This run uses the ASAP7 PDK with modified .lib files. The gates' delay, capacitance and power values were changed, so the results differ from those of the original ASAP7. The other PDK files (.lef, .gds, wire RC) are unchanged.

[src/rtl/gamepad_reader_pkg.sv]
// gamepad_reader_pkg: SNES pad bit map, frame width and poll FSM states.
package gamepad_reader_pkg;
    localparam int BTN_B      = 0;
    localparam int BTN_Y      = 1;
    localparam int BTN_SELECT = 2;
    localparam int BTN_START  = 3;
    localparam int BTN_UP     = 4;
    localparam int BTN_DOWN   = 5;
    localparam int BTN_LEFT   = 6;
    localparam int BTN_RIGHT  = 7;
    localparam int BTN_A      = 8;
    localparam int BTN_X      = 9;
    localparam int BTN_L      = 10;
    localparam int BTN_R      = 11;
    localparam int ID_LSB     = 12;
    localparam int PAD_BITS   = 16;

    typedef enum logic [2:0] {IDLE, LATCH, BIT_HI, BIT_LO, COMMIT} pad_state_t;
endpackage

[src/rtl/gamepad_reader_if.sv]
// gamepad_reader_if: serial pad wires; master is the poller, slave is the pad.
interface gamepad_reader_if;
    logic pad_latch;
    logic pad_clk;
    logic pad_data;
    modport master (output pad_latch, output pad_clk, input pad_data);
    modport slave  (input pad_latch, input pad_clk, output pad_data);
endinterface

[src/rtl/gamepad_reader_sync_2ff.sv]
// sync_2ff: two-flop synchronizer; resets to 1 so an idle line reads as released.
module sync_2ff (
    input  logic clk,
    input  logic rst_n,
    input  logic d_i,
    output logic q_o
);
    logic [1:0] sync_q;
    always_ff @(posedge clk or negedge rst_n)
        if (!rst_n) sync_q <= 2'b11;
        else        sync_q <= {sync_q[0], d_i};
    assign q_o = sync_q[1];
endmodule

[src/rtl/gamepad_reader.sv]
// gamepad_reader: polls an SNES pad on each v_sync rise and commits decoded controls.
module gamepad_reader
    import gamepad_reader_pkg::*;
#(
    parameter int CLK_DIV = 150
) (
    input  logic                clk,
    input  logic                rst_n,
    input  logic                v_sync_i,
    gamepad_reader_if.master    pad,
    output logic [11:0]         buttons_o,
    output logic                pad_present_o,
    output logic                move_left_o,
    output logic                move_right_o,
    output logic                fire_o,
    output logic                fire_press_o,
    output logic                busy_o
);
    localparam logic [9:0] DIV_M1 = 10'(CLK_DIV - 1);

    pad_state_t          state_q, state_d;
    logic [9:0]          cnt_q, cnt_d;
    logic [3:0]          idx_q, idx_d;
    logic [PAD_BITS-1:0] shift_q, shift_d;
    logic                vs_q, data_s;
    logic [11:0]         buttons_q;
    logic                present_q, left_q, right_q, fire_q, press_q;

    sync_2ff u_sync (.clk(clk), .rst_n(rst_n), .d_i(pad.pad_data), .q_o(data_s));

    wire       phase_done = (cnt_q == 10'd0);
    wire [9:0] cnt_step   = phase_done ? DIV_M1 : cnt_q - 10'd1;

    always_ff @(posedge clk or negedge rst_n)
        if (!rst_n) begin
            state_q <= IDLE;
            cnt_q   <= '0;
            idx_q   <= '0;
            shift_q <= '0;
            vs_q    <= 1'b0;
        end else begin
            state_q <= state_d;
            cnt_q   <= cnt_d;
            idx_q   <= idx_d;
            shift_q <= shift_d;
            vs_q    <= v_sync_i;
        end

    // LATCH spans two phases, using idx_q[0] as the phase selector so the counter stays 10 bits
    always_comb begin
        state_d = state_q;
        cnt_d   = cnt_q;
        idx_d   = idx_q;
        shift_d = shift_q;
        case (state_q)
            IDLE: if (v_sync_i && !vs_q) begin
                state_d = LATCH;
                cnt_d   = DIV_M1;
                idx_d   = '0;
            end
            LATCH: begin
                cnt_d = cnt_step;
                if (phase_done) begin
                    state_d = idx_q[0] ? BIT_HI : LATCH;
                    idx_d   = idx_q[0] ? 4'd0 : 4'd1;
                end
            end
            BIT_HI: begin
                cnt_d = cnt_step;
                if (phase_done) begin
                    shift_d[idx_q] = ~data_s;
                    state_d = (idx_q == 4'd15) ? COMMIT : BIT_LO;
                end
            end
            BIT_LO: begin
                cnt_d = cnt_step;
                if (phase_done) begin
                    state_d = BIT_HI;
                    idx_d   = idx_q + 4'd1;
                end
            end
            default: state_d = IDLE;
        endcase
    end

    always_comb begin
        pad.pad_latch = (state_q == LATCH);
        pad.pad_clk   = (state_q != BIT_LO);
        busy_o        = (state_q != IDLE);
    end

    // A missing pad reads all-pressed through the pull-down, so the ID nibble gates every output
    wire        present = (shift_q[PAD_BITS-1:ID_LSB] == '0);
    wire [11:0] btn     = present ? shift_q[ID_LSB-1:0] : 12'h000;

    always_ff @(posedge clk or negedge rst_n)
        if (!rst_n) begin
            buttons_q <= '0;
            present_q <= 1'b0;
            left_q    <= 1'b0;
            right_q   <= 1'b0;
            fire_q    <= 1'b0;
            press_q   <= 1'b0;
        end else begin
            press_q <= 1'b0;
            if (state_q == COMMIT) begin
                buttons_q <= btn;
                present_q <= present;
                left_q    <= btn[BTN_LEFT] & ~btn[BTN_RIGHT];
                right_q   <= btn[BTN_RIGHT] & ~btn[BTN_LEFT];
                fire_q    <= btn[BTN_A];
                press_q   <= btn[BTN_A] & ~fire_q;
            end
        end

    assign buttons_o     = buttons_q;
    assign pad_present_o = present_q;
    assign move_left_o   = left_q;
    assign move_right_o  = right_q;
    assign fire_o        = fire_q;
    assign fire_press_o  = press_q;
endmodule

[src/flat_wrapper.sv]
// flat-port wrapper written by rule: the top's interface ports become plain ports
module gamepad_reader_flat import gamepad_reader_pkg::*;
#(
    parameter int CLK_DIV = 150
)
  (clk, rst_n, v_sync_i, buttons_o, pad_present_o, move_left_o, move_right_o, fire_o, fire_press_o, busy_o, pad_pad_latch, pad_pad_clk, pad_pad_data);
  gamepad_reader_if pad_i ();
  input  logic clk;
  input  logic rst_n;
  input  logic v_sync_i;
  output logic [11:0] buttons_o;
  output logic pad_present_o;
  output logic move_left_o;
  output logic move_right_o;
  output logic fire_o;
  output logic fire_press_o;
  output logic busy_o;
  output wire logic [$bits(pad_i.pad_latch)-1:0] pad_pad_latch;
  output wire logic [$bits(pad_i.pad_clk)-1:0] pad_pad_clk;
  input wire logic [$bits(pad_i.pad_data)-1:0] pad_pad_data;
  assign pad_pad_latch = pad_i.pad_latch;
  assign pad_pad_clk = pad_i.pad_clk;
  assign pad_i.pad_data = pad_pad_data;
  gamepad_reader #(.CLK_DIV(CLK_DIV)) u_core (.clk(clk), .rst_n(rst_n), .v_sync_i(v_sync_i), .pad(pad_i), .buttons_o(buttons_o), .pad_present_o(pad_present_o), .move_left_o(move_left_o), .move_right_o(move_right_o), .fire_o(fire_o), .fire_press_o(fire_press_o), .busy_o(busy_o));
endmodule
[config.mk]
export PLATFORM = asap7
export DESIGN_NAME = gamepad_reader_flat
export DESIGN_NICKNAME = d
export VERILOG_FILES = /design/src/rtl/gamepad_reader_pkg.sv /design/src/rtl/gamepad_reader_if.sv /design/src/rtl/gamepad_reader_sync_2ff.sv /design/src/rtl/gamepad_reader.sv /design/src/flat_wrapper.sv
export SDC_FILE = /design/constraint.sdc
export NUM_CORES = 1
export LEC_CHECK = 0
export BC_NLDM_LIB_FILES = /design/modified/asap7sc7p5t_AO_RVT_FF_nldm_211120.lib /design/modified/asap7sc7p5t_INVBUF_RVT_FF_nldm_220122.lib /design/modified/asap7sc7p5t_OA_RVT_FF_nldm_211120.lib /design/modified/asap7sc7p5t_SIMPLE_RVT_FF_nldm_211120.lib /design/modified/asap7sc7p5t_SEQ_RVT_FF_nldm_220123.lib
export BUFFER_PORTS_ARGS = -buffer_cell BUFx4_ASAP7_75t_R
export CELL_PAD_IN_SITES_DETAIL_PLACEMENT = 1
export CELL_PAD_IN_SITES_GLOBAL_PLACEMENT = 2
export CORE_ASPECT_RATIO = 0.5
export CORE_MARGIN = 3
export CORE_UTILIZATION = 41
export CORNER = BC
export DETAILED_ROUTE_END_ITERATION = 10
export PLACE_DENSITY_LB_ADDON = 0.1
export SETUP_SLACK_MARGIN = 2.0
export SYNTH_ARGS = -nofsm -noshare
export SYNTH_HDL_FRONTEND = slang
export SYNTH_SLANG_ARGS = --single-unit
[constraint.sdc]
# times in ps, capacitances in fF
create_clock -name clk -period 350 [get_ports clk]
set_input_delay 35 -clock clk [delete_from_list [all_inputs] [get_ports clk]]
set_output_delay 35 -clock clk [all_outputs]
set_load 1 [all_outputs]
[asap7_excerpts/config.mk]
# From asap7/config.mk (excerpt)
# A value set with ?= is a default, which the design's own settings replace.
export DONT_USE_CELLS          = *x1p*_ASAP7* *xp*_ASAP7*
export DONT_USE_CELLS          += SDF* ICG*
export IO_PLACER_H             ?= M4
export IO_PLACER_V             ?= M5
export MIN_ROUTING_LAYER       ?= M2
export MIN_CLK_ROUTING_LAYER   ?= M4
export MAX_ROUTING_LAYER       ?= M7
[asap7_excerpts/tech.lef]
# From asap7/lef/asap7_tech_1x_201209.lef (excerpt)
LAYER M2
  TYPE ROUTING ;
  DIRECTION HORIZONTAL ;
  WIDTH 0.018 ;
  PITCH 0.045 0.036 ;
END M2
LAYER M3
  TYPE ROUTING ;
  DIRECTION VERTICAL ;
  PITCH 0.036 ;
  WIDTH 0.018 ;
END M3
LAYER M4
  TYPE ROUTING ;
  DIRECTION HORIZONTAL ;
  PITCH 0.048 ;
  WIDTH 0.024 ;
END M4
LAYER M5
  TYPE ROUTING ;
  DIRECTION VERTICAL ;
  PITCH 0.048 ;
  WIDTH 0.024 ;
END M5
LAYER M6
  TYPE ROUTING ;
  DIRECTION HORIZONTAL ;
  PITCH 0.064 ;
  WIDTH 0.032 ;
END M6
LAYER M7
  TYPE ROUTING ;
  DIRECTION VERTICAL ;
  PITCH 0.064 ;
  WIDTH 0.032 ;
  TYPE ROUTING ;
  DIRECTION VERTICAL ;
END M7
# From asap7/lef/asap7sc7p5t_28_R_1x_220121a.lef (excerpt)
SITE asap7sc7p5t
  CLASS CORE ;
  SIZE 0.054 BY 0.270 ;
END asap7sc7p5t
[asap7_excerpts/setRC.tcl]
# From asap7/setRC.tcl (excerpt)
# kohm/um and fF/um, for estimates until the routed wires are extracted.
set_layer_rc -layer M2 -resistance 4.62311E-02 -capacitance 1.84542E-01
set_layer_rc -layer M3 -resistance 3.63251E-02 -capacitance 1.53955E-01
set_layer_rc -layer M4 -resistance 2.03083E-02 -capacitance 1.89434E-01
set_layer_rc -layer M5 -resistance 1.93005E-02 -capacitance 1.71593E-01
set_layer_rc -layer M6 -resistance 1.18619E-02 -capacitance 1.76146E-01
set_layer_rc -layer M7 -resistance 1.25311E-02 -capacitance 1.47030E-01
set_wire_rc -signal -resistance 3.23151E-02 -capacitance 1.73323E-01
set_wire_rc -clock -resistance 5.13971E-02 -capacitance 1.44549E-01
[asap7_excerpts/modified/cells.lib]
/* Modified .lib (not the original ASAP7 values) */
/* Excerpt of the modified library that the flow read. It holds, for a selection of cell families,
   the type with the most instances after synthesis (run 1). Some cells of the worst setup path
   after synthesis (run 1) are included. Delay tables are given for some arcs of that path, cut to
   the rows and columns near its slews and loads. The other tables are samples, cut to their first
   index points. All files have the units and conditions of the first. Everything else is left out.
   */
/* /design/modified/asap7sc7p5t_AO_RVT_FF_nldm_211120.lib (modified) */
library (asap7sc7p5t_AO_RVT_FF_nldm_211120) {
  delay_model : table_lookup;
  capacitive_load_unit (1,ff);
  leakage_power_unit : "1pW";
  time_unit : "1ps";
  voltage_unit : "1V";
  nom_voltage : 0.77;
  lu_table_template (delay_template_7x7_x1) {
    variable_1 : input_net_transition;
    variable_2 : total_output_net_capacitance;
  }
  cell (AO21x1_ASAP7_75t_R) {
    area : 0.08748;
    leakage_power () {
      value : 67.2524;
    }
    pin (Y) {
      direction : output;
      function : "(A1 * A2) + (B)";
      timing () {
        related_pin : "A1";
        timing_sense : positive_unate;
        timing_type : combinational;
        cell_rise (delay_template_7x7_x1) {
          index_1 ("5, 10");
          index_2 ("0.72, 1.44, 2.88");
          values ( \
            "15.751, 18.6568, 23.8614", \
            "16.8726, 19.783, 24.9807" \
          );
        }
      }
    }
    pin (A1) {
      direction : input;
      capacitance : 0.638608;
    }
    pin (A2) {
      direction : input;
      capacitance : 0.653198;
    }
    pin (B) {
      direction : input;
      capacitance : 0.653497;
    }
  }
}
/* /design/modified/asap7sc7p5t_INVBUF_RVT_FF_nldm_220122.lib (modified) */
library (asap7sc7p5t_INVBUF_RVT_FF_nldm_211120) {
  lu_table_template (delay_template_7x7_x1) {
    variable_1 : input_net_transition;
    variable_2 : total_output_net_capacitance;
  }
  power_lut_template (power_template_7x7_x1) {
    variable_1 : input_transition_time;
    variable_2 : total_output_net_capacitance;
  }
  cell (BUFx2_ASAP7_75t_R) {
    area : 0.0729;
    leakage_power () {
      value : 71.3225;
    }
    pin (Y) {
      direction : output;
      function : "A";
    }
    pin (A) {
      direction : input;
      capacitance : 0.600124;
    }
  }
  cell (BUFx3_ASAP7_75t_R) {
    area : 0.08748;
    pin (Y) {
      direction : output;
      function : "A";
      timing () {
        related_pin : "A";
        timing_sense : positive_unate;
        timing_type : combinational;
        cell_rise (delay_template_7x7_x1) {
          index_1 ("10, 20, 40");
          index_2 ("5.76, 11.52");
          values ( \
            "20.4907, 26.6469", \
            "23.6575, 29.7639", \
            "27.9102, 34.1236" \
          );
        }
      }
    }
    pin (A) {
      direction : input;
      capacitance : 0.721254;
    }
  }
  cell (INVx1_ASAP7_75t_R) {
    area : 0.04374;
    leakage_power () {
      value : 25.7668;
    }
    pin (Y) {
      direction : output;
      function : "!A";
      internal_power () {
        related_pin : "A";
        rise_power (power_template_7x7_x1) {
          index_1 ("5, 10");
          index_2 ("0.72, 1.44");
          values ( \
            "0.140503, 0.144705", \
            "0.13528, 0.137809" \
          );
        }
      }
    }
    pin (A) {
      direction : input;
      capacitance : 0.731576;
    }
  }
  cell (INVx3_ASAP7_75t_R) {
    area : 0.0729;
    pin (Y) {
      direction : output;
      function : "!A";
      timing () {
        related_pin : "A";
        timing_sense : negative_unate;
        timing_type : combinational;
        cell_rise (delay_template_7x7_x1) {
          index_1 ("10, 20, 40");
          index_2 ("1.44, 2.88, 5.76, 11.52");
          values ( \
            "5.57907, 7.31635, 10.0529, 15.3045", \
            "7.29499, 9.56543, 13.1551, 18.7234", \
            "9.66787, 12.7876, 17.6181, 24.9311" \
          );
        }
      }
    }
    pin (A) {
      direction : input;
      capacitance : 2.09661;
    }
  }
}
/* /design/modified/asap7sc7p5t_OA_RVT_FF_nldm_211120.lib (modified) */
library (asap7sc7p5t_OA_RVT_FF_nldm_211120) {
  lu_table_template (delay_template_7x7_x1) {
    variable_1 : input_net_transition;
    variable_2 : total_output_net_capacitance;
  }
  power_lut_template (power_template_7x7_x1) {
    variable_1 : input_transition_time;
    variable_2 : total_output_net_capacitance;
  }
  cell (OA21x2_ASAP7_75t_R) {
    area : 0.10206;
    pin (Y) {
      direction : output;
      function : "(A1 * B) + (A2 * B)";
      timing () {
        related_pin : "A1";
        timing_sense : positive_unate;
        timing_type : combinational;
        cell_rise (delay_template_7x7_x1) {
          index_1 ("10, 20, 40");
          index_2 ("1.44, 2.88, 5.76");
          values ( \
            "29.3328, 33.6743, 41.1033", \
            "34.1387, 38.4355, 45.8493", \
            "41.1825, 45.5869, 53.0891" \
          );
        }
      }
    }
    pin (A1) {
      direction : input;
      capacitance : 0.525603;
    }
    pin (A2) {
      direction : input;
      capacitance : 0.551216;
    }
    pin (B) {
      direction : input;
      capacitance : 0.540873;
    }
  }
  cell (OAI22x1_ASAP7_75t_R) {
    area : 0.1458;
    leakage_power () {
      value : 97.2632;
    }
    pin (Y) {
      direction : output;
      function : "(!A1 * !A2) + (!B1 * !B2)";
      internal_power () {
        related_pin : "B2";
        when : "(!A1 * A2 * !B1)";
        rise_power (power_template_7x7_x1) {
          index_1 ("5, 10");
          index_2 ("0.72, 1.44, 2.88");
          values ( \
            "0.534338, 0.535756, 0.539161", \
            "0.525181, 0.525619, 0.5316" \
          );
        }
      }
    }
    pin (A1) {
      direction : input;
      capacitance : 1.01799;
    }
    pin (A2) {
      direction : input;
      capacitance : 1.13491;
    }
    pin (B1) {
      direction : input;
      capacitance : 0.938731;
    }
    pin (B2) {
      direction : input;
      capacitance : 1.06187;
    }
  }
}
/* /design/modified/asap7sc7p5t_SIMPLE_RVT_FF_nldm_211120.lib (modified) */
library (asap7sc7p5t_SIMPLE_RVT_FF_nldm_250407) {
  lu_table_template (delay_template_7x7) {
    variable_1 : input_net_transition;
    variable_2 : total_output_net_capacitance;
  }
  cell (AND2x2_ASAP7_75t_R) {
    area : 0.08748;
    cell_leakage_power : 74.9394;
    leakage_power () {
      value : 74.9394;
    }
    pin (Y) {
      direction : output;
      function : "(A * B)";
    }
    pin (A) {
      direction : input;
      capacitance : 0.599459;
    }
    pin (B) {
      direction : input;
      capacitance : 0.611632;
    }
  }
  cell (AND3x4_ASAP7_75t_R) {
    area : 0.20412;
    pin (Y) {
      direction : output;
      function : "(A * B * C)";
      timing () {
        related_pin : "C";
        timing_sense : positive_unate;
        timing_type : combinational;
        cell_fall (delay_template_7x7) {
          index_1 ("40, 80");
          index_2 ("2.88, 5.76");
          values ( \
            "31.93, 34.5283", \
            "41.5259, 44.3598" \
          );
        }
      }
    }
    pin (A) {
      direction : input;
      capacitance : 1.15038;
    }
    pin (B) {
      direction : input;
      capacitance : 1.10315;
    }
    pin (C) {
      direction : input;
      capacitance : 1.14076;
    }
  }
  cell (NAND2x1_ASAP7_75t_R) {
    area : 0.08748;
    cell_leakage_power : 71.5623;
    leakage_power () {
      value : 71.5623;
    }
    pin (Y) {
      direction : output;
      function : "(!A) + (!B)";
      timing () {
        related_pin : "A";
        timing_sense : negative_unate;
        timing_type : combinational;
        cell_rise (delay_template_7x7) {
          index_1 ("5, 10");
          index_2 ("0.72, 1.44, 2.88");
          values ( \
            "7.75494, 9.7572, 13.6493", \
            "9.39398, 11.4082, 15.3268" \
          );
        }
      }
    }
    pin (A) {
      direction : input;
      capacitance : 0.917133;
    }
    pin (B) {
      direction : input;
      capacitance : 0.918467;
    }
  }
  cell (NOR2x1_ASAP7_75t_R) {
    area : 0.08748;
    cell_leakage_power : 31.1936;
    leakage_power () {
      value : 31.1936;
    }
    pin (Y) {
      direction : output;
      function : "(!A * !B)";
      timing () {
        related_pin : "A";
        timing_sense : negative_unate;
        timing_type : combinational;
        cell_rise (delay_template_7x7) {
          index_1 ("5, 10");
          index_2 ("0.72, 1.44");
          values ( \
            "6.10934, 7.81028", \
            "7.20671, 8.96194" \
          );
        }
      }
    }
    pin (A) {
      direction : input;
      capacitance : 0.860658;
    }
    pin (B) {
      direction : input;
      capacitance : 0.87231;
    }
  }
  cell (OR3x1_ASAP7_75t_R) {
    area : 0.08748;
    cell_leakage_power : 44.4121;
    leakage_power () {
      value : 44.4121;
    }
    pin (Y) {
      direction : output;
      function : "(A) + (B) + (C)";
      timing () {
        related_pin : "A";
        timing_sense : positive_unate;
        timing_type : combinational;
        cell_rise (delay_template_7x7) {
          index_1 ("5, 10, 20");
          index_2 ("0.72, 1.44");
          values ( \
            "13.3806, 16.1686", \
            "15.2655, 18.057", \
            "17.8402, 20.6719" \
          );
        }
      }
    }
    pin (A) {
      direction : input;
      capacitance : 0.53603;
    }
    pin (B) {
      direction : input;
      capacitance : 0.502813;
    }
    pin (C) {
      direction : input;
      capacitance : 0.52994;
    }
  }
  cell (TIEHIx1_ASAP7_75t_R) {
    area : 0.04374;
    cell_leakage_power : 0.821604;
    leakage_power () {
      value : 0.821604;
    }
    pin (H) {
      direction : output;
      function : "1";
    }
  }
  cell (XNOR2x2_ASAP7_75t_R) {
    area : 0.16038;
    cell_leakage_power : 140.472;
    leakage_power () {
      value : 140.472;
    }
    pin (Y) {
      direction : output;
      function : "(A * B) + (!A * !B)";
      timing () {
        related_pin : "A";
        timing_sense : non_unate;
        timing_type : combinational;
        cell_rise (delay_template_7x7) {
          index_1 ("5, 10, 20");
          index_2 ("1.44, 2.88, 5.76");
          values ( \
            "18.6618, 20.7024, 24.3662", \
            "19.7016, 21.7472, 25.4072", \
            "21.5216, 23.5645, 27.234" \
          );
        }
      }
    }
    pin (A) {
      direction : input;
      capacitance : 0.887437;
    }
    pin (B) {
      direction : input;
      capacitance : 0.831759;
    }
  }
}
/* /design/modified/asap7sc7p5t_SEQ_RVT_FF_nldm_220123.lib (modified) */
library (asap7sc7p5t_SEQ_RVT_FF_nldm_220123) {
  lu_table_template (delay_template_7x7) {
    variable_1 : input_net_transition;
    variable_2 : total_output_net_capacitance;
  }
  power_lut_template (passive_power_template_7x1) {
    variable_1 : input_transition_time;
  }
  cell (DFFASRHQNx1_ASAP7_75t_R) {
    area : 0.37908;
    leakage_power () {
      value : 120.123;
    }
    pin (QN) {
      direction : output;
      function : "IQN";
      timing () {
        related_pin : "CLK";
        timing_sense : non_unate;
        timing_type : rising_edge;
        cell_fall (delay_template_7x7) {
          index_1 ("5, 10, 20");
          index_2 ("2.88, 5.76, 11.52");
          values ( \
            "73.8754, 89.096, 113.643", \
            "76.3053, 91.5213, 116.067", \
            "80.7366, 95.9534, 120.495" \
          );
        }
      }
    }
    pin (CLK) {
      direction : input;
      capacitance : 0.437742;
      internal_power () {
        when : "(!D * !RESETN * !SETN * !QN)";
        rise_power (passive_power_template_7x1) {
          index_1 ("5, 10, 20");
          values ( \
            "0.264255, 0.260431, 0.256728" \
          );
        }
      }
    }
    pin (D) {
      direction : input;
      capacitance : 0.542383;
    }
    pin (RESETN) {
      direction : input;
      capacitance : 0.698531;
    }
    pin (SETN) {
      direction : input;
      capacitance : 1.01308;
    }
    ff (IQN,IQNN) {
      clear : "!SETN";
      clocked_on : "CLK";
      next_state : "!D";
      preset : "!RESETN";
    }
  }
}
# results with the modified .lib
## Yosys cells after proc, flatten, opt, wreduce, memory -nomap -nowiden

Cells that the tools add are included.

| storage, ports and cells | value |
|---|---|
| output and inout bits | 20 |
| bits in registers | 53 |

| cells by class | value |
|---|---|
| bitwise gates (word level) | 7 |
| add/sub/neg operators | 2 |
| reductions and logical operators | 14 |
| eq/ne operators | 10 |
| $lt $le $gt $ge | 2 |
| muxes and demuxes | 20 |

Operators with widths:

| cell | count |
|---|---|
| 10-bit 2-to-1 mux | 2 |
| 10-bit case mux with 2 select lines | 1 |
| 16-bit bitwise mux | 1 |
| 3-bit 2-to-1 mux | 5 |
| 12-bit 2-to-1 mux | 1 |
| 4-bit 2-to-1 mux | 3 |
| 3-bit case mux with 4 select lines | 1 |
| 4-bit case mux with 3 select lines | 1 |
| 10-bit logical NOT | 1 |
| 10-bit by 1-bit subtractor with 10-bit output (second input constant) | 1 |
| 2-bit by 1-bit inequality test with 1-bit output (second input constant) | 4 |
| 4-bit AND reduction | 2 |
| 3-bit by 2-bit equality test with 1-bit output (second input constant) | 2 |
| 3-bit nonzero test | 2 |
| 4-bit by 5-bit < comparator with 1-bit output (second input constant) | 1 |
| 4-bit by 1-bit adder with 4-bit output (second input constant) | 1 |
| 1-bit demux with 4-bit select | 1 |
| 4-bit equality test (second input constant) | 1 |
| 4-bit by 1-bit greater-or-equal comparator with 1-bit output (second input constant) | 1 |
| 4-bit logical NOT | 1 |
| 1-bit NOT | 4 |
| 2-bit AND reduction | 2 |
| 1-bit bitwise AND | 3 |
| 3-bit by 1-bit equality test with 1-bit output (second input constant) | 1 |
| 9 further kinds | 12 |

## Longest topological paths before layout

Gate-level depths: netlist (run 1).

| depth | value |
|---|---|
| word-level depth | 5 |
| mapped depth | 7 |
| mapped depth without buffers | 6 |

## Modules after synthesis

Synthesis (run 1) repeated with hierarchy kept, for this count alone.

| unflattened totals | value |
|---|---|
| cell total of the unflattened synthesis | 280 |
| area, all modules | 41.145 µm² |

Modules (own cells, without submodules):

| module | cells each | instances | seq. area each (µm²) | area an instance (µm²) |
|---|---|---|---|---|
| gamepad_reader | 275 | 1 | 18.954 | 40.226 |
| sync_2ff | 5 | 1 | 0.758 | 0.919 |

## Worst setup path after synthesis (run 1)

No wires, ideal clock.

| path | value |
|---|---|
| kind | register to register |
| start | register u_core.state_q[1] |
| end | register u_core.cnt_q[4] |
| cell stages (with the launch flop) | 7 |
| clock period less this slack | 268.5 ps |
| data arrival time | 244.8 ps |
| slack | 81.5 ps |
| required time | 326.3 ps |
| cells stage by stage | DFFASRHQNx1 -> AND3x4 -> INVx3 -> OA21x2 -> BUFx3 -> OA21x2 -> OA21x2 |

| on the way | value |
|---|---|
| cells in the longest elaborated chain, start to end | 4 |
| elaborated cells on any way between the ends | 9 |
| those cells by class | eq/ne (4); mux (1); reduce/logical (4) |

Ends and longest elaborated chain:

| what | RTL line | source |
|---|---|---|
| from (decl) | gamepad_reader.sv:21 | `pad_state_t state_q, state_d;` |
| from (signal assigned) | gamepad_reader.sv:42 | `state_q <= state_d;` |
| 3-bit by 1-bit equality test with 1-bit output / 3-bit by 2-bit equality test with 1-bit output (equally long branches) | gamepad_reader.sv:55 | `case (state_q)` |
| 3-bit OR reduction (no line) | n/a |  |
| 2-bit nonzero test (no line) | n/a |  |
| 2-bit AND reduction (no line) | n/a |  |
| to (signal assigned) | gamepad_reader.sv:43 | `cnt_q <= cnt_d;` |
| to (decl) | gamepad_reader.sv:22 | `logic [9:0] cnt_q, cnt_d;` |

Parallel ways exist; a longest one is shown, timed or not.
A chain may end at the register's enable or synchronous reset.

## Final worst setup path (run 1)

| path | value |
|---|---|
| start | register u_core.cnt_q[0] |
| end | register u_core.idx_q[2] |

| on the way | value |
|---|---|
| cells in the longest elaborated chain, start to end | 3 |
| elaborated cells on any way between the ends | 4 |
| those cells by class | eq/ne (2); reduce/logical (2) |

Ends and longest elaborated chain:

| what | RTL line | source |
|---|---|---|
| 10-bit logical NOT * | gamepad_reader.sv:31 | `wire phase_done = (cnt_q == 10'd0);` |
| 2-bit by 1-bit inequality test with 1-bit output (no line) | n/a |  |
| 4-bit AND reduction (no line) * | n/a |  |
| to (signal assigned) | gamepad_reader.sv:44 | `idx_q <= idx_d;` |
| to (decl) | gamepad_reader.sv:23 | `logic [3:0] idx_q, idx_d;` |

Every way passes the cells marked *; elsewhere a longest branch is shown, timed or not.

## Cells and area after synthesis (run 1), for the excerpt's cell types

Cells by type:

| cell type | count | area of all instances (µm²) |
|---|---|---|
| DFFASRHQNx1 | 52 | 19.712 |
| INVx1 | 34 | 1.487 |
| AND2x2 | 17 | 1.487 |
| NOR2x1 | 15 | 1.312 |
| OR3x1 | 15 | 1.312 |
| OAI22x1 | 14 | 2.041 |
| AO21x1 | 14 | 1.225 |
| OA21x2 | 13 | 1.327 |
| NAND2x1 | 13 | 1.137 |
| BUFx2 | 7 | 0.510 |
| BUFx3 | 4 | 0.350 |
| AND3x4 | 1 | 0.204 |
| XNOR2x2 | 1 | 0.160 |
| INVx3 | 1 | 0.073 |
| TIEHIx1 | 1 | 0.044 |
| other types (18) | 58 | 6.648 |
| all cells | 260 | 39.031 |

## Cell delays on the worst setup path before layout (run 1)

No wires, ideal clock.

| start of the path | value |
|---|---|
| kind | register to register |
| clock arrival at the launching flip-flop | 0.0 ps |

Arc by arc:

| cell type | arc | transitions | input slew (ps) | load capacitance (fF) | arc delay (ps) |
|---|---|---|---|---|---|
| DFFASRHQNx1 | CLK to QN | rise to fall | 0.0 | 6.04 | 87.8 |
| AND3x4 | C to Y | fall to fall | 65.9 | 4.27 | 39.5 |
| INVx3 | A to Y | fall to rise | 12.2 | 4.42 | 9.4 |
| OA21x2 | A1 to Y | rise to rise | 12.1 | 1.37 | 30.1 |
| BUFx3 | A to Y | rise to rise | 15.0 | 6.59 | 23.0 |
| OA21x2 | B to Y | rise to rise | 19.0 | 0.55 | 29.2 |
| OA21x2 | A2 to Y | rise to rise | 10.7 | 0.54 | 25.9 |

| end of the path | value |
|---|---|
| data arrival time | 244.8 ps |
| required time | 326.3 ps |
| slack | 81.5 ps |

# results with the modified .lib
==> out/metrics.yaml, run 1 <==
cts:
  post_cts_resized: 0
  path_clk_slew_ps: 25
  cts.sinks: 52
  cts_buffer_depth: 2
  clock-root-buffer: "BUFx4"
  worstSkewPairLatency_ps: 52
  cts_tree: "done"
  htree_num_levels: 2
  cts_made_buffers: 5
power_and_ir_drop:
  power.leakage_nw: 16.9
  p_per_area_nw_per_um2: 12100
  irDropWorstVdd_mv: 2.69
global_routing:
  grt_pass1_wl_microns: 1240
  grt_max_degree: 39
  track_usage_pct: 3.68
  overflow: 0
  first_global_vias: 2368
floorplanning:
  core-area_sq_um: 89.2
  initial_core_util_pct: 43.7
  die-area_sq_um: 255
  die_x_microns: 19.8
  die_y_microns: 12.9
  rows: 24
  io_pins: 24
yosys:
  yosys-top-cells-area: "DFFASRHQNx1, OAI22x1, AND2x2"
  synth_flop_cell: "DFFASRHQNx1"
  yosysWarnings: 1
  syn_area_sq_um: 39.0
  ys_seq_area_share_pct: 50.5
  synthCells: 260
  async_flop_share_pct: 100
  synth_seq_cells: 52
  synth_cell_types: 33
  syn_area_per_cell_sq_um: 0.150
  synth_largest_area_cell: "DFFASRHQNx1"
  yosysTopAreaCellShare_pct: 50.5
detailed_routing:
  drt-m2-wl_microns: 342
  wl_microns: 755
  drc: 0
  wl_m3_microns: 354
  wl_per_cell_microns: 1.95
  via_count: 2519
  avgViaCountPerCell: 6.51
  routed-wl-m4_microns: 47
  dr.pass1.iters: 4
  ant_nets: 0
  drt_iter0_drc: 58
sta:
  fin_crit_sh_pct: 90.7
  fmax_mhz: 3150
  fin_skew_ps: 3.55
  fin_crit_ps: 317
  setup_violations: 0
  worst_pin_slew_ps: 129
  setup_ws_ps: 32.6
  grt_setup_unrepaired: "false"
  final_hold_viol_count: 0
  max-slew-margin-rel_pct: 59.6
  fin_tns_setup_ps: 0
  report.final.slew_viol_count: 0
placed_design:
  dp_hpwl_microns: 571
  dpl_worst_slack_ps: 38.5
  dp.cells: 372
  globalplace.congestion: 0.520
  port_buffers: 23
  dpl_cell_area_sq_um: 44.1
setup_path:
  path_delay_family: "compound AO/OA/AOI/OAI gates"
  startpoint_type: "flip-flop"
  cp.arrival_ps: 351
  critPathKind: "flip-flop to flip-flop"
  cp-end-kind: "flip-flop"
  cpPeakStageDelay_ps: 94
  path_depth: 5
  path_buf_inv: 0
  rr_worst_depth: 5
  required_ps: 383
  crit_chain: "AND5x2 > AND3x1 > OA221x2 > OAI21x1 > AO21x2"
  cpMaxStageDelayCell: "DFFASRHQNx1"
  worstPathMaxFanout: 13
run_status:
  status: "completed"
cells_and_area:
  area_delta_synth_final_pct: 16.4
  fin_cells: 387
  diodes: 0
  post-route-util_pct: 50.9
  fin_nets: 342
  drive_above_1_share_pct: 26.0
  final_area_sq_um: 45.4
  final_cell_mix: "DFFASRHQNx1, TIEHIx1, INVx1, BUFx4, AND2x2"
hold_path:
  hp-class: "primary input to asynchronous set/reset pin"
job:
  max-cap-violations: 0
==> per-layer routing <==
layer	up-vias	GRT usage, %	share of wire, %
M7	-	0	0
M6	0	0	0
M5	0	0.604	1.5
M4	10	1.45	6.2
M3	87	6.79	47
M2	1443	9.01	45
M1	979	-	-
==> worst min-delay path, delay by kind of cell <==
| kind | cells | cell delay (ps) |
|---|---|---|
| buffers and inverters | 3 | 61 |
==> timing repair <==
action,CTS,global route
hold endpoints to repair,52,0
hold buffers,7,0
setup buffers,0,0
==> cells in the mapped netlist, types with 2 or more instances <==
library cell	count
INVx1	34
OAI21x1	12
OR3x1	15
AOI21x1	2
AND3x1	12
OR4x1	2
BUFx3	4
AND4x1	7
OAI22x1	14
OR2x2	4
AND5x1	5
OA21x2	13
AO21x2	2
BUFx4f	3
NAND2x1	13
AO21x1	14
AND2x2	17
BUFx2	7
DFFASRHQNx1	52
NOR2x1	15
==> per-stage QoR <==
step	power [mW]	hold slack, ps
3_5_place_dp	0.438	38.6
5_1_grt	0.578	4.53
3_3_place_gp	0.433	38.6
2_1_floorplan	0.400	-5.75
4_1_cts	0.556	6.92
6_report	0.550	3.78
==> cell families (layout without fill, tap and decap cells) <==
logic type	after synthesis	after routing	synth area share (%)
other	1	52	0.112
AND/OR/NAND/NOR	94	94	23.2
flip-flops	52	52	50.5
AO/OA/AOI/OAI	61	61	18.1
XOR/XNOR	2	2	0.822
buffers and inverters	50	78	7.25
==> state kept, by name (all words and copies together), names as in the netlist <==
register and cells:
u_core.buttons_o 12, u_core.cnt_q 10, u_core.fire_press_o 1, u_core.idx_q 4, u_core.move_left_o 1, u_core.move_right_o 1, u_core.pad_present_o 1, u_core.shift_q 16
u_core.state_q 3, u_core.u_sync.sync_q 2, u_core.vs_q 1
==> final cells by class <==
| class | instances | area [sq um] |
|---|---|---|
| flip-flops and latches | 52 | 19.7 |
| inverters | 36 | 1.62 |
| clock buffers | 6 | 0.656 |
| clock inverters | 2 | 0.131 |
| multi-input cells | 157 | 16.4 |
| fillers | 589 | 43.8 |
| tie cells | 52 | 2.27 |
| repair buffers | 34 | 3.21 |
| well taps | 48 | 1.40 |
==> power by group <==
group	internal, mW	switching, mW	leakage (nW)
clock network	0.0475	0.0681	0.483
registers	0.148	0.0346	3.41
logic	0.116	0.135	13.0
total	0.312	0.238	16.9
==> final timing paths <==
path | slack, ps | startpoint | to
worst max-delay path | 33 | u_core.cnt_q[0]$_DFFE_PN0P_ | u_core.idx_q[2]$_DFFE_PN0P_
worst min-delay path | 4 | rst_n | u_core.buttons_o[4]$_DFFE_PN0P_
max in group asynchronous | 279 | rst_n | u_core.u_sync.sync_q[0]$_DFF_PN1_
worst min register to register | 49 | u_core.u_sync.sync_q[0]$_DFF_PN1_ | u_core.u_sync.sync_q[1]$_DFF_PN1_
min in group clk | 8 | pad_pad_data | u_core.u_sync.sync_q[0]$_DFF_PN1_
worst max register to register | 33 | u_core.cnt_q[0]$_DFFE_PN0P_ | u_core.idx_q[2]$_DFFE_PN0P_
Note: power is estimated with default switching activity, not from simulation.
==> run 2: changes to the inputs <==
--- a/config.mk
+++ b/config.mk
@@ -6,14 +6,14 @@
 export NUM_CORES = 1
 export LEC_CHECK = 0
 export BC_NLDM_LIB_FILES = /design/modified/asap7sc7p5t_AO_RVT_FF_nldm_211120.lib /design/modified/asap7sc7p5t_INVBUF_RVT_FF_nldm_220122.lib /design/modified/asap7sc7p5t_OA_RVT_FF_nldm_211120.lib /design/modified/asap7sc7p5t_SIMPLE_RVT_FF_nldm_211120.lib /design/modified/asap7sc7p5t_SEQ_RVT_FF_nldm_220123.lib
-export BUFFER_PORTS_ARGS = -buffer_cell BUFx4_ASAP7_75t_R
 export CELL_PAD_IN_SITES_DETAIL_PLACEMENT = 1
 export CELL_PAD_IN_SITES_GLOBAL_PLACEMENT = 2
 export CORE_ASPECT_RATIO = 0.5
 export CORE_MARGIN = 3
-export CORE_UTILIZATION = 41
+export CORE_UTILIZATION = 43
 export CORNER = BC
 export DETAILED_ROUTE_END_ITERATION = 10
+export DONT_BUFFER_PORTS = 1
 export PLACE_DENSITY_LB_ADDON = 0.1
 export SETUP_SLACK_MARGIN = 2.0
 export SYNTH_ARGS = -nofsm -noshare
# results with the modified .lib
==> out/metrics.yaml, run 2 (synthesis gave the netlist of run 1 again) <==
power_and_ir_drop:
  power.leakage_nw: 14.8  # -13%
  irDropWorstVdd_mv: 3.36  # +25%
  p_per_area_nw_per_um2: 12400  # +2.4%
setup_path:
  cp-end-kind: "flip-flop"
  startpoint: "u_core.cnt_q[0]$_DFFE_PN0P_"
  cpMaxStageDelayCell: "DFFASRHQNx1"
  reg2reg_to: "u_core.idx_q[2]$_DFFE_PN0P_"
  cp-endpoint: "u_core.idx_q[2]$_DFFE_PN0P_"
  rr_worst_depth: 5  # unchanged
  crit_chain: "AND5x2 > AND3x1 > OA221x2 > OAI21x1 > AO21x2"
  worstPathMaxFanout: 13  # unchanged
  cp.arrival_ps: 354  # +3 ps
  r2r-start: "u_core.cnt_q[0]$_DFFE_PN0P_"
  startpoint_type: "flip-flop"
  critPathKind: "flip-flop to flip-flop"
  cpPeakStageDelay_ps: 94  # about the same
  required_ps: 385  # about the same
  r2r_slack_ps: 30  # -2 ps
detailed_routing:
  wl_per_cell_microns: 2.12  # +8.6%
  avgViaCountPerCell: 6.93  # +6.5%
  drc: 0  # unchanged
  dr.pass1.iters: 4  # unchanged
  via_count: 2530  # +0.44%
  ant_nets: 0  # unchanged
  drt_iter0_drc: 28  # -52%
  wl_microns: 773  # +2.4%
sta:
  fin_skew_ps: 4.34  # +0.789 ps
  max-slew-margin-rel_pct: 39.9  # -20 points
  fin_crit_ps: 320  # +2.25 ps
  fin_crit_sh_pct: 91.3  # +0.64 points
  grt_setup_unrepaired: "false"
  final_hold_viol_count: 0  # unchanged
  setup_violations: 0  # unchanged
  worst_pin_slew_ps: 192  # +62.9 ps
  fin_tns_setup_ps: 0  # unchanged
  report.final.slew_viol_count: 0  # unchanged
  fmax_mhz: 3130  # -0.70%
job:
  max-cap-violations: 0  # unchanged
placed_design:
  globalplace.congestion: 0.505  # -2.9%
  dp_hpwl_microns: 578  # +1.3%
  dp.cells: 349  # -6.2%
  dpl_cell_area_sq_um: 41.8  # -5.3%
  port_buffers: 0  # -100%
hold_path:
  hp-class: "primary input to flip-flop"
  hold_start: "v_sync_i"
cts:
  cts.sinks: 52  # unchanged
  post_cts_resized: 0  # unchanged
  post-cts-setup-buffers: 0  # unchanged
  cts_tree: "done"
  path_clk_slew_ps: 23  # about the same
  worstSkewPairLatency_ps: 52  # about the same
  cts_made_buffers: 5  # unchanged
  cts_buffer_depth: 2  # unchanged
  clock-root-buffer: "BUFx4"
  htree_num_levels: 2  # unchanged
cells_and_area:
  multi_input_area_sq_um: 16.4  # unchanged
  area_delta_synth_final_pct: 10.5
  largest-register: "u_core.shift_q"
  num-fill-cells: 558  # -5.3%
  final_area_sq_um: 43.1  # -5.1%
  final_cell_mix: "DFFASRHQNx1, TIEHIx1, INVx1, AND2x2"
  diodes: 0  # unchanged
  largest_reg_flops: 16  # unchanged
  fin_cells: 365  # -5.7%
  fin_nets: 320  # -6.4%
  drive_above_1_share_pct: 20.8  # -5.1 points
  final-seq-area_sq_um: 19.7  # unchanged
floorplanning:
  die-area_sq_um: 248  # -2.9%
  die_x_microns: 19.5  # -1.6%
  die_y_microns: 12.7  # -1.3%
  core-area_sq_um: 87.1  # -2.4%
  io_pins: 24  # unchanged
  rows: 24  # unchanged
  initial_core_util_pct: 44.8  # +1.1 points
global_routing:
  overflow: 0  # unchanged
  track_usage_pct: 3.76  # +0.080 points
  grt_max_degree: 53  # +36%
  grt_pass1_wl_microns: 1230  # -0.73%
  first_global_vias: 2337  # -1.3%
run_status:
  status: "completed"
==> run 2: power by group <==
group	internal (mW)	total, mW	switching (mW)
clock network	0.0414	0.110	0.0685
logic	0.106	0.241	0.135
registers	0.148	0.183	0.0351
==> run 2: per-stage QoR <==
stage	utilization [%]	power, mW	hold slack, ps	setup slack, ps
after floorplan	-	0.400	-5.75	81.5
after global placement	48.0	0.418	11.6	45.3
after detailed placement	48.0	0.423	10.1	39.3
after CTS	49.4	0.537	1.17	35.3
after global routing	49.5	0.556	0.121	25.6
final	49.5	0.535	1.86	30.3
==> run 2: routing by layer <==
layer  vias up  share of wire, %  routed length [microns]  global-route usage, %
M7           -                 0                        0                      0
M6           0                 0                        0                      0
M5           0               2.3                       18                  0.971
M4          16               7.0                       54                   1.61
M3         116                49                      376                   7.25
M2        1463                42                      324                   8.42
M1         935                 -                        -                      -
==> run 2: critical path: cells and delay by family, from the launching register on <==
| family | cells | cell delay (ps) |
|---|---|---|
| AOI/OAI and AO/OA | 3 | 129 |
| and+or+nand+nor | 2 | 75 |
| DFF | 1 | 94 |
==> run 2: final cells by class <==
type / count / share of cell area, %
Tap cell: 48 / 3.25
Sequential cell: 52 / 45.7
Tie cell: 52 / 5.28
Timing Repair Buffer: 12 / 2.16
Clock inverter: 2 / 0.338
Multi-Input combinational cell: 157 / 38.1
Clock buffer: 6 / 1.35
Inverter: 36 / 3.75
==> run 2: what timing repair did <==
action                                  in CTS  in global routing
hold buffers                                 7                  1
hold endpoints to repair                    54                  5
endpoints found under the setup margin       0                  0
==> run 2: worst min path at each step <==
| stage | end | slack (ps) | depth (start not counted) |
|---|---|---|---|
| 5_1_grt | u_core.cnt_q[9]$_DFFE_PN0P_ | 0.1 | 3 |
| 4_1_cts | u_core.vs_q$_DFF_PN0_ | 1 | 3 |
| 3_5_place_dp | u_core.buttons_o[8]$_DFFE_PN0P_ | 10 | 0 |
| 3_3_place_gp | u_core.buttons_o[8]$_DFFE_PN0P_ | 12 | 0 |
| 6_report | u_core.cnt_q[9]$_DFFE_PN0P_ | 2 | 3 |
| 2_1_floorplan | u_core.u_sync.sync_q[0]$_DFF_PN1_ | -6 | 0 |
==> run 3: changes to the inputs <==
==> constraint.sdc (replaced) <==
# times in ps, capacitances in fF
create_clock -name clk -period 312 [get_ports clk]
set_input_delay 31.2 -clock clk [delete_from_list [all_inputs] [get_ports clk]]
set_output_delay 31.2 -clock clk [all_outputs]
set_load 1 [all_outputs]
# results with the modified .lib
==> out/metrics.yaml, run 3 (synthesis gave the netlist of run 1 again) <==
sta:
  setup_violations: 0  # unchanged
  whs_ps: 5.26  # +3.40 ps
  grt_setup_unrepaired: "false"
  fin_skew_ps: 2.69  # -1.65 ps
  report.final.slew_viol_count: 0  # unchanged
  setup_ws_ps: 24.7  # -5.61 ps
  fin_tns_setup_ps: 0  # unchanged
  fmax_mhz: 3480  # +11%
  fin_crit_ps: 287  # -32.4 ps
  worst_pin_slew_ps: 187  # -5.43 ps
  final_hold_viol_count: 0  # unchanged
  fin_crit_sh_pct: 92.1  # +0.74 points
  max-slew-margin-rel_pct: 41.6  # +1.7 points
cells_and_area:
  drive_above_1_share_pct: 22.3  # +1.5 points
  final_cell_mix: "DFFASRHQNx1, TIEHIx1, INVx1, AND2x2"
  final_area_sq_um: 43.7  # +1.4%
  fin_nets: 326  # +1.9%
  largest_reg_flops: 16  # unchanged
  diodes: 0  # unchanged
  largest-register: "u_core.shift_q"
  area_delta_synth_final_pct: 12.0
setup_path:
  r2r-start: "u_core.state_q[1]$_DFFE_PN0P_"
  required_ps: 345  # -39 ps
  cp.arrival_ps: 321  # -34 ps
  startpoint: "u_core.state_q[1]$_DFFE_PN0P_"
  worstPathMaxFanout: 11  # -2
  critPathKind: "flip-flop to flip-flop"
  cp-end-kind: "flip-flop"
  startpoint_type: "flip-flop"
floorplanning:
  core-area_sq_um: 87.1  # unchanged
  die_y_microns: 12.7  # unchanged
  initial_core_util_pct: 44.8  # unchanged
  die-area_sq_um: 248  # unchanged
  io_pins: 24  # unchanged
  rows: 24  # unchanged
  die_x_microns: 19.5  # unchanged
placed_design:
  dpl_worst_slack_ps: 29.6  # -9.73 ps
  dpl_cell_area_sq_um: 42.2  # +0.84%
  port_buffers: 0  # unchanged
  dp_hpwl_microns: 552  # -4.5%
  globalplace.congestion: 0.511  # +1.2%
power_and_ir_drop:
  irDropWorstVdd_mv: 2.85  # -15%
  p_per_area_nw_per_um2: 14100  # +14%
  power.leakage_nw: 15.3  # +3.5%
  p_total_mw: 0.617  # +15%
run_status:
  status: "completed"
global_routing:
  overflow: 0  # unchanged
  first_global_vias: 2367  # +1.3%
  grt_pass1_wl_microns: 1220  # -0.24%
  grt_max_degree: 53  # unchanged
  track_usage_pct: 3.75  # -0.010 points
detailed_routing:
  dr.max_layer_used: "M5"
  drt-m2-wl_microns: 345  # +6.5%
  drc: 0  # unchanged
  avgViaCountPerCell: 6.77  # -2.3%
  ant_nets: 0  # unchanged
  via_count: 2513  # -0.67%
  routed-wl-m4_microns: 51  # -5.6%
  dr.pass1.iters: 4  # unchanged
  drt_iter0_drc: 72  # +160%
  wl_microns: 752  # -2.7%
  wl_per_cell_microns: 2.03  # -4.3%
  wl_m3_microns: 339  # -9.8%
cts:
  clock-root-buffer: "BUFx4"
  worstSkewPairLatency_ps: 51  # about the same
  cts_buffer_depth: 2  # unchanged
  cts.sinks: 52  # unchanged
  path_clk_slew_ps: 24  # about the same
  cts_made_buffers: 5  # unchanged
  cts_tree: "done"
  post-cts-setup-buffers: 0  # unchanged
  htree_num_levels: 2  # unchanged
job:
  max-cap-violations: 0  # unchanged
hold_path:
  hp-class: "primary input to asynchronous set/reset pin"
[run 3: cell types whose count changed in the layout (fill, tap and decap cells not counted), sizes merged]
| cell | before | now |
|---|---|---|
| BUF | 18 | 24 |
[run 3: worst paths after layout]
check                                                    endpoint  cells past startpoint  slack [ps]
min in group clk                u_core.u_sync.sync_q[0]$_DFF_PN1_                      4          14
worst min register to register  u_core.u_sync.sync_q[1]$_DFF_PN1_                      1          48
worst max-delay path                  u_core.cnt_q[7]$_DFFE_PN0P_                      6          25
worst max register to register        u_core.cnt_q[7]$_DFFE_PN0P_                      6          25
max in group asynchronous       u_core.u_sync.sync_q[0]$_DFF_PN1_                      2         209
worst min-delay path              u_core.buttons_o[8]$_DFFE_PN0P_                      2           5
[run 3: critical path, stage by stage (launching register included)]
cell	delay, ps
DFFASRHQNx1	102
AND3x4	42
INVx3	10
OA21x2	49
AND4x1	28
XNOR2x2	19
OR2x2	17
[run 3: per-stage QoR]
step,std cells,util (%)
3_3_place_gp,353,48.4
5_1_grt,371,50.2
6_report,371,50.2
2_1_floorplan,311,-
4_1_cts,371,50.2
3_5_place_dp,353,48.4
[run 3: repair_timing]
| action | in CTS | in global routing |
|---|---|---|
| hold buffers | 10 | 0 |
| endpoints found under the hold margin | 55 | 0 |
| gates resized for setup | 0 | 0 |
[run 3: final cells by class]
| class | instances | area (sq um) |
|---|---|---|
| Inverter | 36 | 1.62 |
| Fill cell | 583 | 43.4 |
| Tap cell | 48 | 1.40 |
| Sequential cell | 52 | 19.7 |
| Clock buffer | 6 | 0.685 |
| Multi-Input combinational cell | 157 | 16.4 |
| Clock inverter | 2 | 0.146 |
| Tie cell | 52 | 2.27 |
| Timing Repair Buffer | 18 | 1.43 |
[run 3: power breakdown]
group,leakage [nW],internal (mW),switching [mW]
combinational,11.4,0.126,0.155
clock,0.514,0.0573,0.0780
sequential,3.41,0.166,0.0345
[run 3: metal layers]
| layer | global-route usage, % | vias to the layer above |
|---|---|---|
| M4 | 1.48 | 17 |
| M6 | 0 | 0 |
| M7 | 0 | - |
| M1 | - | 947 |
| M5 | 0.825 | 0 |
| M3 | 6.67 | 94 |
| M2 | 9.25 | 1455 |
